===== config.mk =====
export PLATFORM = ihp-sg13g2
export DESIGN_NAME = usr_shift_param
export DESIGN_NICKNAME = d
export VERILOG_FILES = /design/src/rtl/usr_shift_param.sv
export SDC_FILE = /design/constraint.sdc
export NUM_CORES = 1
export LEC_CHECK = 0
export BUFFER_PORTS_ARGS = -buffer_cell sg13g2_buf_2
export CAP_MARGIN = 10
export CORE_AREA = 25 25 88 91
export CTS_CLUSTER_DIAMETER = 100
export DETAILED_ROUTE_END_ITERATION = 12
export DIE_AREA = 0 0 113 116
export PLACE_DENSITY = 0.47
export SYNTH_ARGS = -nofsm -noshare
export SYNTH_HDL_FRONTEND = slang
export SYNTH_SLANG_ARGS = --single-unit
export TNS_END_PERCENT = 10

===== constraint.sdc =====
create_clock -name clk -period 2.3 [get_ports clk]
set_input_delay 0.69 -clock clk [delete_from_list [all_inputs] [get_ports clk]]
set_output_delay 0.69 -clock clk [all_outputs]
set_load 0.01 [all_outputs]

===== src/rtl/usr_shift_param.sv =====
// Parametrised universal shift register (hold / right / left / load) with external,
// ring or Johnson feedback and a period step counter. Optional macro: USR_SELFCORRECT_EN.
module usr_shift_param #(
  parameter int WIDTH = 4
) (
  input  logic                           clk,
  input  logic                           CLR,
  input  logic                           S1,
  input  logic                           S0,
  input  logic [1:0]                     FB,
  input  logic                           RIN,
  input  logic                           LIN,
  input  logic [WIDTH-1:0]               D,
  output logic [WIDTH-1:0]               Q,
  output logic [$clog2(2*WIDTH)-1:0]     CNT,
  output logic                           WRAP
);

  localparam int CW = $clog2(2*WIDTH);
  // Last count value before a wrap; one extra bit so 2*WIDTH-1 always fits.
  localparam logic [CW:0] LAST_STD  = (CW+1)'(WIDTH - 1);
  localparam logic [CW:0] LAST_JOHN = (CW+1)'(2*WIDTH - 1);

  typedef enum logic [1:0] {
    MODE_HOLD  = 2'b00,
    MODE_RIGHT = 2'b01,
    MODE_LEFT  = 2'b10,
    MODE_LOAD  = 2'b11
  } mode_t;

  typedef enum logic [1:0] {
    FB_EXT     = 2'b00,
    FB_RING    = 2'b01,
    FB_JOHNSON = 2'b10,
    FB_EXT_ALT = 2'b11
  } fb_t;

  mode_t            mode;
  fb_t              fb_sel;
  logic             r_bit;
  logic             l_bit;
  logic [WIDTH-1:0] shifted;
  logic [CW:0]      last;
  logic             at_end;
  logic             illegal;

  assign mode   = mode_t'({S1, S0});
  assign fb_sel = fb_t'(FB);

  // NOTE: every signal gets a default at the top of always_comb, so no path leaves it unassigned (no latch).
  always_comb begin
    r_bit = RIN;
    l_bit = LIN;
    case (fb_sel)
      FB_RING: begin
        r_bit = Q[0];
        l_bit = Q[WIDTH-1];
      end
      FB_JOHNSON: begin
        r_bit = ~Q[0];
        l_bit = ~Q[WIDTH-1];
      end
      default: ;
    endcase
    shifted = (mode == MODE_LEFT) ? {Q[WIDTH-2:0], l_bit} : {r_bit, Q[WIDTH-1:1]};
    last    = (fb_sel == FB_JOHNSON) ? LAST_JOHN : LAST_STD;
    // ">=" rather than "==": a count left beyond the period by an FB change wraps on the next shift.
    at_end  = {1'b0, CNT} >= last;
  end

`ifdef USR_SELFCORRECT_EN
  // A legal Johnson code has at most one adjacent bit transition: zero or one bit set in edges.
  logic [WIDTH-2:0] edges;
  assign edges   = Q[WIDTH-1:1] ^ Q[WIDTH-2:0];
  assign illegal = (fb_sel == FB_JOHNSON) && ((edges & (edges - (WIDTH-1)'(1))) != '0);
`else
  assign illegal = 1'b0;
`endif

  // NOTE: non-blocking assignments for all registered state so every flop samples pre-edge values.
  always_ff @(posedge clk) begin
    if (CLR) begin
      Q    <= '0;
      CNT  <= '0;
      WRAP <= 1'b0;
    end else begin
      WRAP <= 1'b0;
      case (mode)
        MODE_HOLD: ;
        MODE_LOAD: begin
          Q   <= D;
          CNT <= '0;
        end
        default: begin
          if (illegal) begin
            Q   <= '0;
            CNT <= '0;
          end else begin
            Q <= shifted;
            if (at_end) begin
              CNT  <= '0;
              WRAP <= 1'b1;
            end else begin
              CNT <= CNT + CW'(1);
            end
          end
        end
      endcase
    end
  end

endmodule


# ---- After elaboration in Yosys (flattened, before gate mapping)
# Cells that the tools add are included.
dict set report totals {
  regBits 8
  latchBits 0
  ramBits 0
  mem_bits_ro 0
  input_bits 12
  out_inout_bits 8
  mem_count 0
}
dict set report op_classes {
  add_sub_neg 1
  mul 0
  div 0
  n_lt_le_gt_ge 1
  n_eq_ne 4
  shift 0
  mux 8
  bitwise_logic 2
  reduce_logical 2
}
# cell count
set ops {}
lappend ops {{$pmux 4 s2} 1}
lappend ops {{$eq 2x2->1 const B} 3}
lappend ops {{$mux 3} 2}
lappend ops {{$pmux 3 s2} 1}
lappend ops {{$mux 4} 1}
lappend ops {{$pmux 1 s2} 2}
lappend ops {{$add 3x1->3 const B} 1}
lappend ops {{$ge 3x3->1} 1}
lappend ops {{$reduce_or 3->1} 1}
lappend ops {{$eq 2x1->1 const B} 1}
lappend ops {{$logic_not 2->1} 1}
lappend ops {{$not 1->1} 2}
lappend ops {{$mux 1} 1}

# ---- Longest topological paths before layout
# Gate-level depths: netlist of the first run.
dict set report depth {
  ltp_word 5
  depth_mapped 5
}

# ---- Worst setup path before layout of the first run
# No wires, ideal clock.
dict set report synth_timing {
  kind {input to register}
  startpoint {input S1}
  endpoint {register CNT[2]}
  setup_ps 121
  t_arrival_ps 1128
  slack_ps 1052
  stages 4
  path_buffers 0
  cell_sequence {xor2_1 -> nand4_1 -> a21o_1 -> a21oi_2}
}
dict set report synth_between {
  elab_chain_cells 2
  elab_cells_between_ends 3
  classes_between {eq/ne: 1; mux: 1; reduce/logical: 1}
}
# element line_no
set synth_lines {}
lappend synth_lines {{start: declaration} 8} ;# input logic S1,
lappend synth_lines {{$eq 2x2->1 or $logic_not 2->1 (tied branches)} 88} ;# case (mode)
lappend synth_lines {{$pmux 3 s2} 88}
lappend synth_lines {{end signal: assignment} 104} ;# CNT <= CNT + CW'(1);
lappend synth_lines {{end: declaration} 15} ;# output logic [$clog2(2*WIDTH)-1:0] CNT,
# Parallel ways exist; a longest one is shown, timed or not.
# A chain may end at the register's enable or synchronous reset.

# ---- Worst setup path in the final report of the first run
# Same ends and word-level chain as after synthesis.

==> flow_metrics.py, run 1 <==
metrics = {
    "power": {
        "share_seq_of_total_power": 0.657,
        "power.clock.fraction": 0.195,
        "vdd_drop_max_mv": 1.182,
        "p_sw_uw": 60.72,
        "comb_power_share": 0.149,
        "p_per_area_mw_per_mm2": 252.7,
        "p_int_uw": 246.7,
        "p_sw_frac": 0.1974,
        "p_leak_uw": 0.1762,
    },
    "drt": {
        "wl_um": 2198,
        "drcViolationCount": 0,
        "routed-via-count": 513,
        "drtAntennaViolNets": 0,
        "post_drt_via_cell_ratio": 5.516,
        "drtPass1Iterations": 3,
        "wire_per_inst_um": 23.63,
        "dr.first_iter.drc_count": 46,
    },
    "die": {
        "start_util": 0.2434,
        "placementRows": 17,
        "io_pins": 20,
        "die_w_um": 113,
        "die_h_um": 116,
        "die_area_mm2": 0.01311,
        "taps": 0,
        "core_area_mm2": 0.004010,
    },
    "timing": {
        "min_period_ps": 1269,
        "fmax_mhz": 788.1,
        "worst_slew_margin_rel": 0.9266,
        "setup_violations": 0,
        "fin_setup_tns_ps": 0,
        "worst_pin_slew_ps": 183.9,
        "drv_fanout": 0,
        "hold_viol": 0,
        "maxSlewViolCount": 0,
        "finalCritPeriodShare": 0.5517,
        "skew_ps": 0.07044,
        "rsz0062_at_grt": "no",
    },
    "clocking": {
        "clk_pin_slew_ps": 50,
        "clockBufferDepth": 2,
        "cts_tree": "built",
        "cts_setup_buffers": 0,
        "cts_sinks": 8,
        "clk_latency_ps": 160,
        "cts_root_buf": "buf_2",
        "cts_made_buffers": 3,
        "htreeDepth": 1,
        "hold_buffers": 0,
        "cts.repair.resized": 0,
    },
    "place": {
        "dp_hpwl_um": 1759,
        "gp_congestion": 0.5187,
        "port_buffers": 19,
        "dp_cells": 90,
        "place_area_mm2": 0.001190,
    },
    "yosys": {
        "synth.cell_area_um2": 976.1,
        "synth_top_area_cell": "dfrbpq_1",
        "synth-seq-cells": 8,
        "syn_avg_cell_area_um2": 15.25,
        "ys_top_cells_by_area": "dfrbpq_1, nor2b_1, mux4_1",
        "synth.yosys.warnings": 1,
        "synth_cells": 64,
        "synth_cell_types": 23,
        "synth_top_area_frac": 0.4015,
        "yosysSeqAreaShare": 0.4015,
    },
    "critical_path": {
        "cp_slowest_stage_delay_ps": 180,
        "rr_worst_depth": 4,
        "cp-end-kind": "register",
        "slowest_stage": "xor2_1",
        "rrSetupSlack_ps": 1570,
        "path_buf_inv": 1,
        "crit_required_ps": 2330,
        "path_cells": "buf_2 -> xor2_1 -> nand4_1 -> a21o_1 -> a21oi_2",
        "worstPathArrival_ps": 1300,
        "critical_path.top_delay_family": "compound AO/OA/AOI/OAI gates",
        "start_kind": "input pin",
        "cp_max_fo": 6,
        "worstSetupPathType": "input pin to register",
        "crit_cells": 5,
    },
    "global_route": {
        "grt_usage": 0.02317,
        "grt_first_pass_wirelength_um": 3153,
        "grt_overflow_total": 0,
        "grt_pass1_vias": 500,
        "grt_max_degree": 9,
        "antenna_found_initial": 0,
    },
    "finish": {
        "fin_nets": 107,
        "nFillCells": 282,
        "drive_gt1_frac": 0.2473,
        "num_antenna_cells": 0,
        "area_delta_synth_final_pct": 24.72,
        "stdcell_count": 93,
        "final_area_mm2": 0.001217,
    },
    "worst_hold_path": {
        "whs_path_depth": 2,
        "hp-class": "register to register",
    },
    "outcome": {
        "outcome": "complete, no violations",
    },
    "run": {
        "drv_cap": 0,
    },
}
-- metrics by stage --
stage	total power [uW]	utilization	setup WS, ps	hold WS (ps)
after floorplan	232.0	-	1052	333.5
after global placement	250.7	0.2968	871.0	347.5
after detailed placement	250.7	0.2968	872.7	350.0
after CTS	311.4	0.3036	1048	369.5
after global routing	321.5	0.3036	1007	390.4
final	307.6	0.3036	1031	359.8
-- path summary, 6_finish.rpt --
path | to | startpoint
setup reg to reg | CNT[1] | CNT[0]
hold reg to reg | CNT[1] | CNT[1]
setup / recovery | CNT[2] | S1
hold / removal | CNT[1] | CNT[1]
-- synthesized netlist by cell type, drive strengths merged --
| cell | n |
|---|---|
| nor2b | 9 |
| nand2 | 7 |
| nand2b | 3 |
| xor2 | 1 |
| and3 | 1 |
| mux4 | 2 |
| nand3b | 4 |
| a22oi | 1 |
| a21o | 1 |
| buf | 2 |
| and2 | 1 |
| dfrbpq | 8 |
| a221oi | 1 |
| tiehi | 1 |
| a21oi | 7 |
| nor2 | 2 |
| o21ai | 6 |
| nand3 | 2 |
| inv | 3 |
| nand4 | 1 |
| or2 | 1 |
-- per-layer routing --
layer / routed length (um) / up-vias / GRT usage
Metal3: 1192 / 10 / 0.04759
Metal4: 25 / 0 / 0
Metal1: - / 281 / -
Metal5: 0 / - / 0
Metal2: 981 / 222 / 0.04430
-- worst reg2reg max path, stage delays in order, from the launching register on --
cell	delay (ps)
dfrbpq_1	250
nor2b_1	150
a22oi_1	60
nand2b_1	90
a21oi_1	60
-- flip-flops by register name, indices dropped and copies added, names as in the netlist --
| register | count |
|---|---|
| Q | 4 |
| CNT | 3 |
| WRAP | 1 |
-- cell families after synthesis --
family	after synthesis	synth area share
flip-flops	8	0.4015
multiplexers	2	0.07807
AND/OR/NAND/NOR	31	0.2918
AO/OA/AOI/OAI	16	0.1654
XOR/XNOR	1	0.01487
other	1	0.007435
buffers and inverters	5	0.04089
-- power groups by stage --
stage	sequential (uW)	combinational [uW]	clock, uW
final	202	45.7	59.9
after global routing	202	50.6	68.6
after CTS	202	46.2	63.3
after detailed placement	205	45.8	0
after global placement	205	45.8	0
after floorplan	205	27.2	0
-- layout by cell type (no fill, tap or decap), drive strengths merged, types with 2 or more instances in the layout --
cell,instances
a21oi,7
buf,24
dfrbpq,8
inv,3
mux4,2
nand2,7
nand2b,3
nand3,2
nand3b,4
nor2,2
nor2b,9
o21ai,6
tiehi,8
-- final cells by class --
type | instances | area, um^2 | share of cell area
Sequential cell | 8 | 391.9 | 0.3219
Inverter | 3 | 16.33 | 0.01341
Tie cell | 8 | 58.06 | 0.04769
Clock buffer | 3 | 27.22 | 0.02235
Timing Repair Buffer | 21 | 186.9 | 0.1535
Multi-Input combinational cell | 50 | 537.1 | 0.4411
No activity file was read; power rests on OpenSTA's default activity.
==> run 2: changes to the inputs <==
- clock period: 2.3 -> 1.3 ns (I/O delays scaled with it)
==> run 2 against run 1 <==
Effect of this change: core utilization is 0.18 points higher; count of clock-buffer cells in the layout did not move; register-to-register slack worse by 990 ps; setup slack got worse by 700 ps; critical path depth unchanged; non-clock buffer count up 1; routed wire length decreased by 1.1%; die area did not move.
==> flow_metrics.py, run 2 (synthesis results as in run 1) <==
metrics = {
    "power": {
        "vdd_drop_max_mv": 1.936,
        "p_leak_uw": 0.1771,
        "p_per_area_mw_per_mm2": 437.9,
    },
    "global_route": {
        "use_metal4": 0,
        "grt_usage": 0.02403,
        "antenna_found_initial": 0,
        "busiest_layer": "Metal2",
        "grt.metal3_usage": 0.04507,
        "grt_max_degree": 9,
        "metal2_usage": 0.05134,
        "grt_overflow_total": 0,
        "grt_first_pass_wirelength_um": 3384,
        "grt_pass1_vias": 543,
    },
    "drt": {
        "drcViolationCount": 0,
        "routed-wl-metal3_um": 1171,
        "wl_metal4_um": 4,
        "drtAntennaViolNets": 0,
        "wl_um": 2173,
        "wl_metal2_um": 997,
        "post_drt_via_cell_ratio": 5.404,
        "wire_per_inst_um": 23.12,
        "drtPass1Iterations": 3,
        "dr.first_iter.drc_count": 23,
        "routed-via-count": 508,
    },
    "die": {
        "placementRows": 17,
        "taps": 0,
        "die_area_mm2": 0.01311,
        "start_util": 0.2434,
        "die_h_um": 116,
        "die_w_um": 113,
        "io_pins": 20,
        "core_area_mm2": 0.004010,
    },
    "finish": {
        "largest_reg_flops": 4,
        "num_antenna_cells": 0,
        "drive_gt1_frac": 0.2447,
        "fin_nets": 108,
        "nFillCells": 279,
        "top_register": "Q",
        "reg_top3": "Q (4), CNT (3), WRAP (1)",
        "final_common_cell": "buf_2",
        "mostFrequentLayoutCells": "buf_2, nor2b_1, dfrbpq_1, tiehi, nand2_1",
        "area_delta_synth_final_pct": 25.46,
    },
    "place": {
        "dp_hpwl_um": 1812,
        "gp_congestion": 0.5214,
        "port_buffers": 19,
    },
    "outcome": {
        "outcome": "complete, no violations",
    },
    "critical_path": {
        "r2r_start": "CNT[1]",
        "crit_path_start": "S1",
        "cp-end-kind": "register",
        "worstSetupPathType": "input pin to register",
        "path_cells": "buf_2 -> xor2_1 -> nand4_1 -> a21o_1 -> a21oi_2",
        "path_buf_inv": 1,
        "crit_required_ps": 1330,
        "critical_path.top_delay_family": "compound AO/OA/AOI/OAI gates",
        "cp_max_fo": 6,
        "slowest_stage": "xor2_1",
        "worstPathArrival_ps": 1010,
        "cp_slowest_stage_delay_ps": 180,
        "start_kind": "input pin",
    },
    "timing": {
        "min_period_ps": 973.7,
        "maxSlewViolCount": 0,
        "skew_ps": 3.203,
        "hold_slack_ps": 364.1,
        "finalCritPeriodShare": 0.7490,
        "worst_slew_margin_rel": 0.9282,
        "hold_viol": 0,
        "drv_fanout": 0,
        "rsz0062_at_grt": "no",
        "worst_pin_slew_ps": 179.9,
        "setup_violations": 0,
        "fin_setup_tns_ps": 0,
        "fmax_mhz": 1027,
    },
    "worst_hold_path": {
        "hp-class": "register to register",
        "hp-start": "CNT[0]",
    },
    "clocking": {
        "cts_tree": "built",
        "cts_root_buf": "buf_2",
        "cts_made_buffers": 3,
        "cts.repair.resized": 0,
        "cts_sinks": 8,
        "clockBufferDepth": 2,
        "clk_latency_ps": 150,
        "clk_pin_slew_ps": 50,
        "cts_setup_buffers": 0,
        "htreeDepth": 1,
        "hold_buffers": 0,
    },
    "run": {
        "drv_cap": 0,
    },
}
==> run 2: area by class of cell <==
type                       instances  area, um^2  area share
timing repair buffer              22       194.1      0.1585
inverter                           3       16.33     0.01333
tie                                8       58.06     0.04741
sequential                         8       391.9      0.3200
multi-input combinational         50       537.1      0.4385
clock buffer                       3       27.22     0.02222
==> run 2: routing by layer <==
metal	part of all wire	vias up
Metal1	-	284
Metal2	0.46	222
Metal3	0.54	2
Metal4	0.0018	0
Metal5	0	-
==> run 2: worst paths after layout <==
check                              end  slack, ps  depth (start not counted)
worst max-delay path            CNT[2]        330                          5
worst min-delay path            CNT[0]        360                          2
worst max register to register  CNT[1]        580                          4
worst min register to register  CNT[0]        360                          2
==> run 2: where the power goes <==
part	total, uW	internal [uW]	switching (uW)
clock	96.1	45.6	50.4
sequential	359	348	10.8
combinational	81.7	44.2	37.5
==> run 2: stage by stage <==
step / cells / power [uW] / setup WS, ps / instance area (um^2) / utilization
after global placement: 91 / 445.6 / 169.3 / 1198 / 0.2986
after global routing: 94 / 563.0 / 278.7 / 1225 / 0.3054
after floorplan: 71 / 410.4 / 351.5 / 1027 / -
final: 94 / 536.3 / 326.3 / 1225 / 0.3054
after CTS: 94 / 542.7 / 331.8 / 1225 / 0.3054
after detailed placement: 91 / 445.6 / 173.0 / 1198 / 0.2986
==> run 2: worst min-delay path, delay by kind of cell, from the launching register on <==
kind	cells	cell delay (ps)
AOI/OAI and AO/OA	1	50
and+or+nand+nor	1	50
DFF	1	230
==> run 3: changes to the inputs <==
- clock period: 1.3 -> 0.9 ns (I/O delays scaled with it)
==> run 3 against run 2 <==
Effect of this change: flip-flop and latch count is the same; cell count grew 7.4%; sequential share of layout area shrank 1.4 points; die area is the same; power grew 48%; design area grew 4.7%; clock power grew 58%; combinational power grew 54%; core utilization grew 1.4 points; global-route usage is essentially flat; critical path depth shrank 4; clock skew shrank 3.1 ps.
==> flow_metrics.py, run 3 (synthesis results as in run 1) <==
metrics = {
    "timing": {
        "hold_viol": 0,
        "drv_fanout": 0,
        "worst_slew_margin_rel": 0.9504,
        "fin_setup_tns_ps": 0,
        "worst_pin_slew_ps": 124.4,
        "min_period_ps": 798.7,
        "maxSlewViolCount": 0,
        "hold_slack_ps": 296.2,
        "setup_violations": 0,
        "rsz0062_at_grt": "no",
        "skew_ps": 0.08411,
        "finalCritPeriodShare": 0.8874,
        "fmax_mhz": 1252,
    },
    "worst_hold_path": {
        "hp-start": "CLR",
        "hp-class": "input pin to register",
        "min_to": "Q[1]",
        "whs_path_depth": 2,
    },
    "power": {
        "p_leak_uw": 0.1715,
        "vdd_drop_max_mv": 5.418,
        "p_per_area_mw_per_mm2": 619.5,
        "finalPower_uw": 794.7,
    },
    "clocking": {
        "clockBufferDepth": 2,
        "cts_sinks": 8,
        "hold_buffers": 0,
        "htreeDepth": 1,
        "clk_pin_slew_ps": 60,
        "cts_tree": "built",
        "cts_made_buffers": 3,
        "cts_setup_buffers": 0,
        "cts.repair.resized": 0,
        "clk_latency_ps": 160,
        "cts_root_buf": "buf_2",
    },
    "die": {
        "die_w_um": 113,
        "die_h_um": 116,
        "start_util": 0.2434,
        "io_pins": 20,
        "taps": 0,
        "placementRows": 17,
        "die_area_mm2": 0.01311,
        "core_area_mm2": 0.004010,
    },
    "critical_path": {
        "cp_max_fo": 5,
        "rr_worst_depth": 4,
        "r2r_end": "CNT[1]",
        "cp_slowest_stage_delay_ps": 250,
        "crit_required_ps": 630,
        "path_buf_inv": 1,
        "slowest_stage": "dfrbpq_1",
        "worstPathArrival_ps": 530,
        "r2r_start": "CNT[1]",
        "rrSetupSlack_ps": 180,
        "start_kind": "register",
        "worstSetupPathType": "register to primary output",
        "cp-end-kind": "primary output",
        "path_cells": "buf_2",
        "critical_path.top_delay_family": "flip-flops",
    },
    "finish": {
        "mostFrequentLayoutCells": "buf_2, nor2b_1, dfrbpq_1, tiehi, nand2_1",
        "num_antenna_cells": 0,
        "final_area_mm2": 0.001283,
        "nFillCells": 293,
        "largest_reg_flops": 4,
        "fin_util": 0.3199,
        "final_common_cell": "buf_2",
        "drive_gt1_frac": 0.2673,
        "area_delta_synth_final_pct": 31.41,
        "reg_top3": "Q (4), CNT (3), WRAP (1)",
        "multi_input_area_um2": 537.1,
        "top_register": "Q",
        "ff_latch_area_um2": 391.9,
        "fin_nets": 115,
    },
    "drt": {
        "routed-via-count": 514,
        "dr.first_iter.drc_count": 43,
        "routed-wl-metal3_um": 1141,
        "wl_metal4_um": 2,
        "wl_um": 2198,
        "drtPass1Iterations": 3,
        "post_drt_via_cell_ratio": 5.089,
        "drtAntennaViolNets": 0,
        "drcViolationCount": 0,
        "wire_per_inst_um": 21.76,
        "wl_metal2_um": 1053,
    },
    "place": {
        "dp_hpwl_um": 1812,
        "place_area_mm2": 0.001256,
        "gp_congestion": 0.5197,
        "port_buffers": 19,
    },
    "global_route": {
        "grt_max_degree": 9,
        "grt_first_pass_wirelength_um": 3376,
        "grt_overflow_total": 0,
        "grt_pass1_vias": 553,
        "grt_usage": 0.02434,
        "antenna_found_initial": 0,
    },
    "run": {
        "drv_cap": 0,
    },
    "outcome": {
        "outcome": "complete, no violations",
    },
}
-- run 3: cell count changes in the layout (fill, tap and decap cells not counted), sizes merged --
cell	change
buf	+7
-- run 3: layout make-up --
| cell class | count | share of cell area |
|---|---|---|
| multi-input cells | 50 | 0.4187 |
| tie cells | 8 | 0.04526 |
| clock buffers | 3 | 0.02122 |
| inverters | 3 | 0.01273 |
| flip-flops and latches | 8 | 0.3055 |
| repair buffers | 29 | 0.1966 |
-- run 3: through the flow --
step                instances  worst slack [ps]
floorplan                  71             71.51
global placement           98            -37.34
detailed placement         98            -32.70
CTS                       101             84.76
global route              101             47.07
finish                    101             101.3
-- run 3: worst max path at each step --
stage                 from  endpoint  depth (start not counted)
floorplan               S1    CNT[2]                          4
global placement        S0    CNT[2]                          5
detailed placement      S0    CNT[2]                          5
CTS                 CNT[0]    CNT[0]                          1
global route        CNT[1]    CNT[1]                          1
finish                Q[0]      Q[0]                          1
-- run 3: layer usage --
layer	part of all wire	up-vias	global-route usage
Metal5	0	-	0
Metal4	0.00091	0	0
Metal3	0.52	2	0.04787
Metal2	0.48	216	0.04923
Metal1	-	296	-
-- run 3: power breakdown --
group          internal [uW]  total (uW)  switching [uW]
Sequential               501         516            15.3
Clock                   66.2         152            85.7
Combinational           71.2         126            55.1
Total                    638         795             156
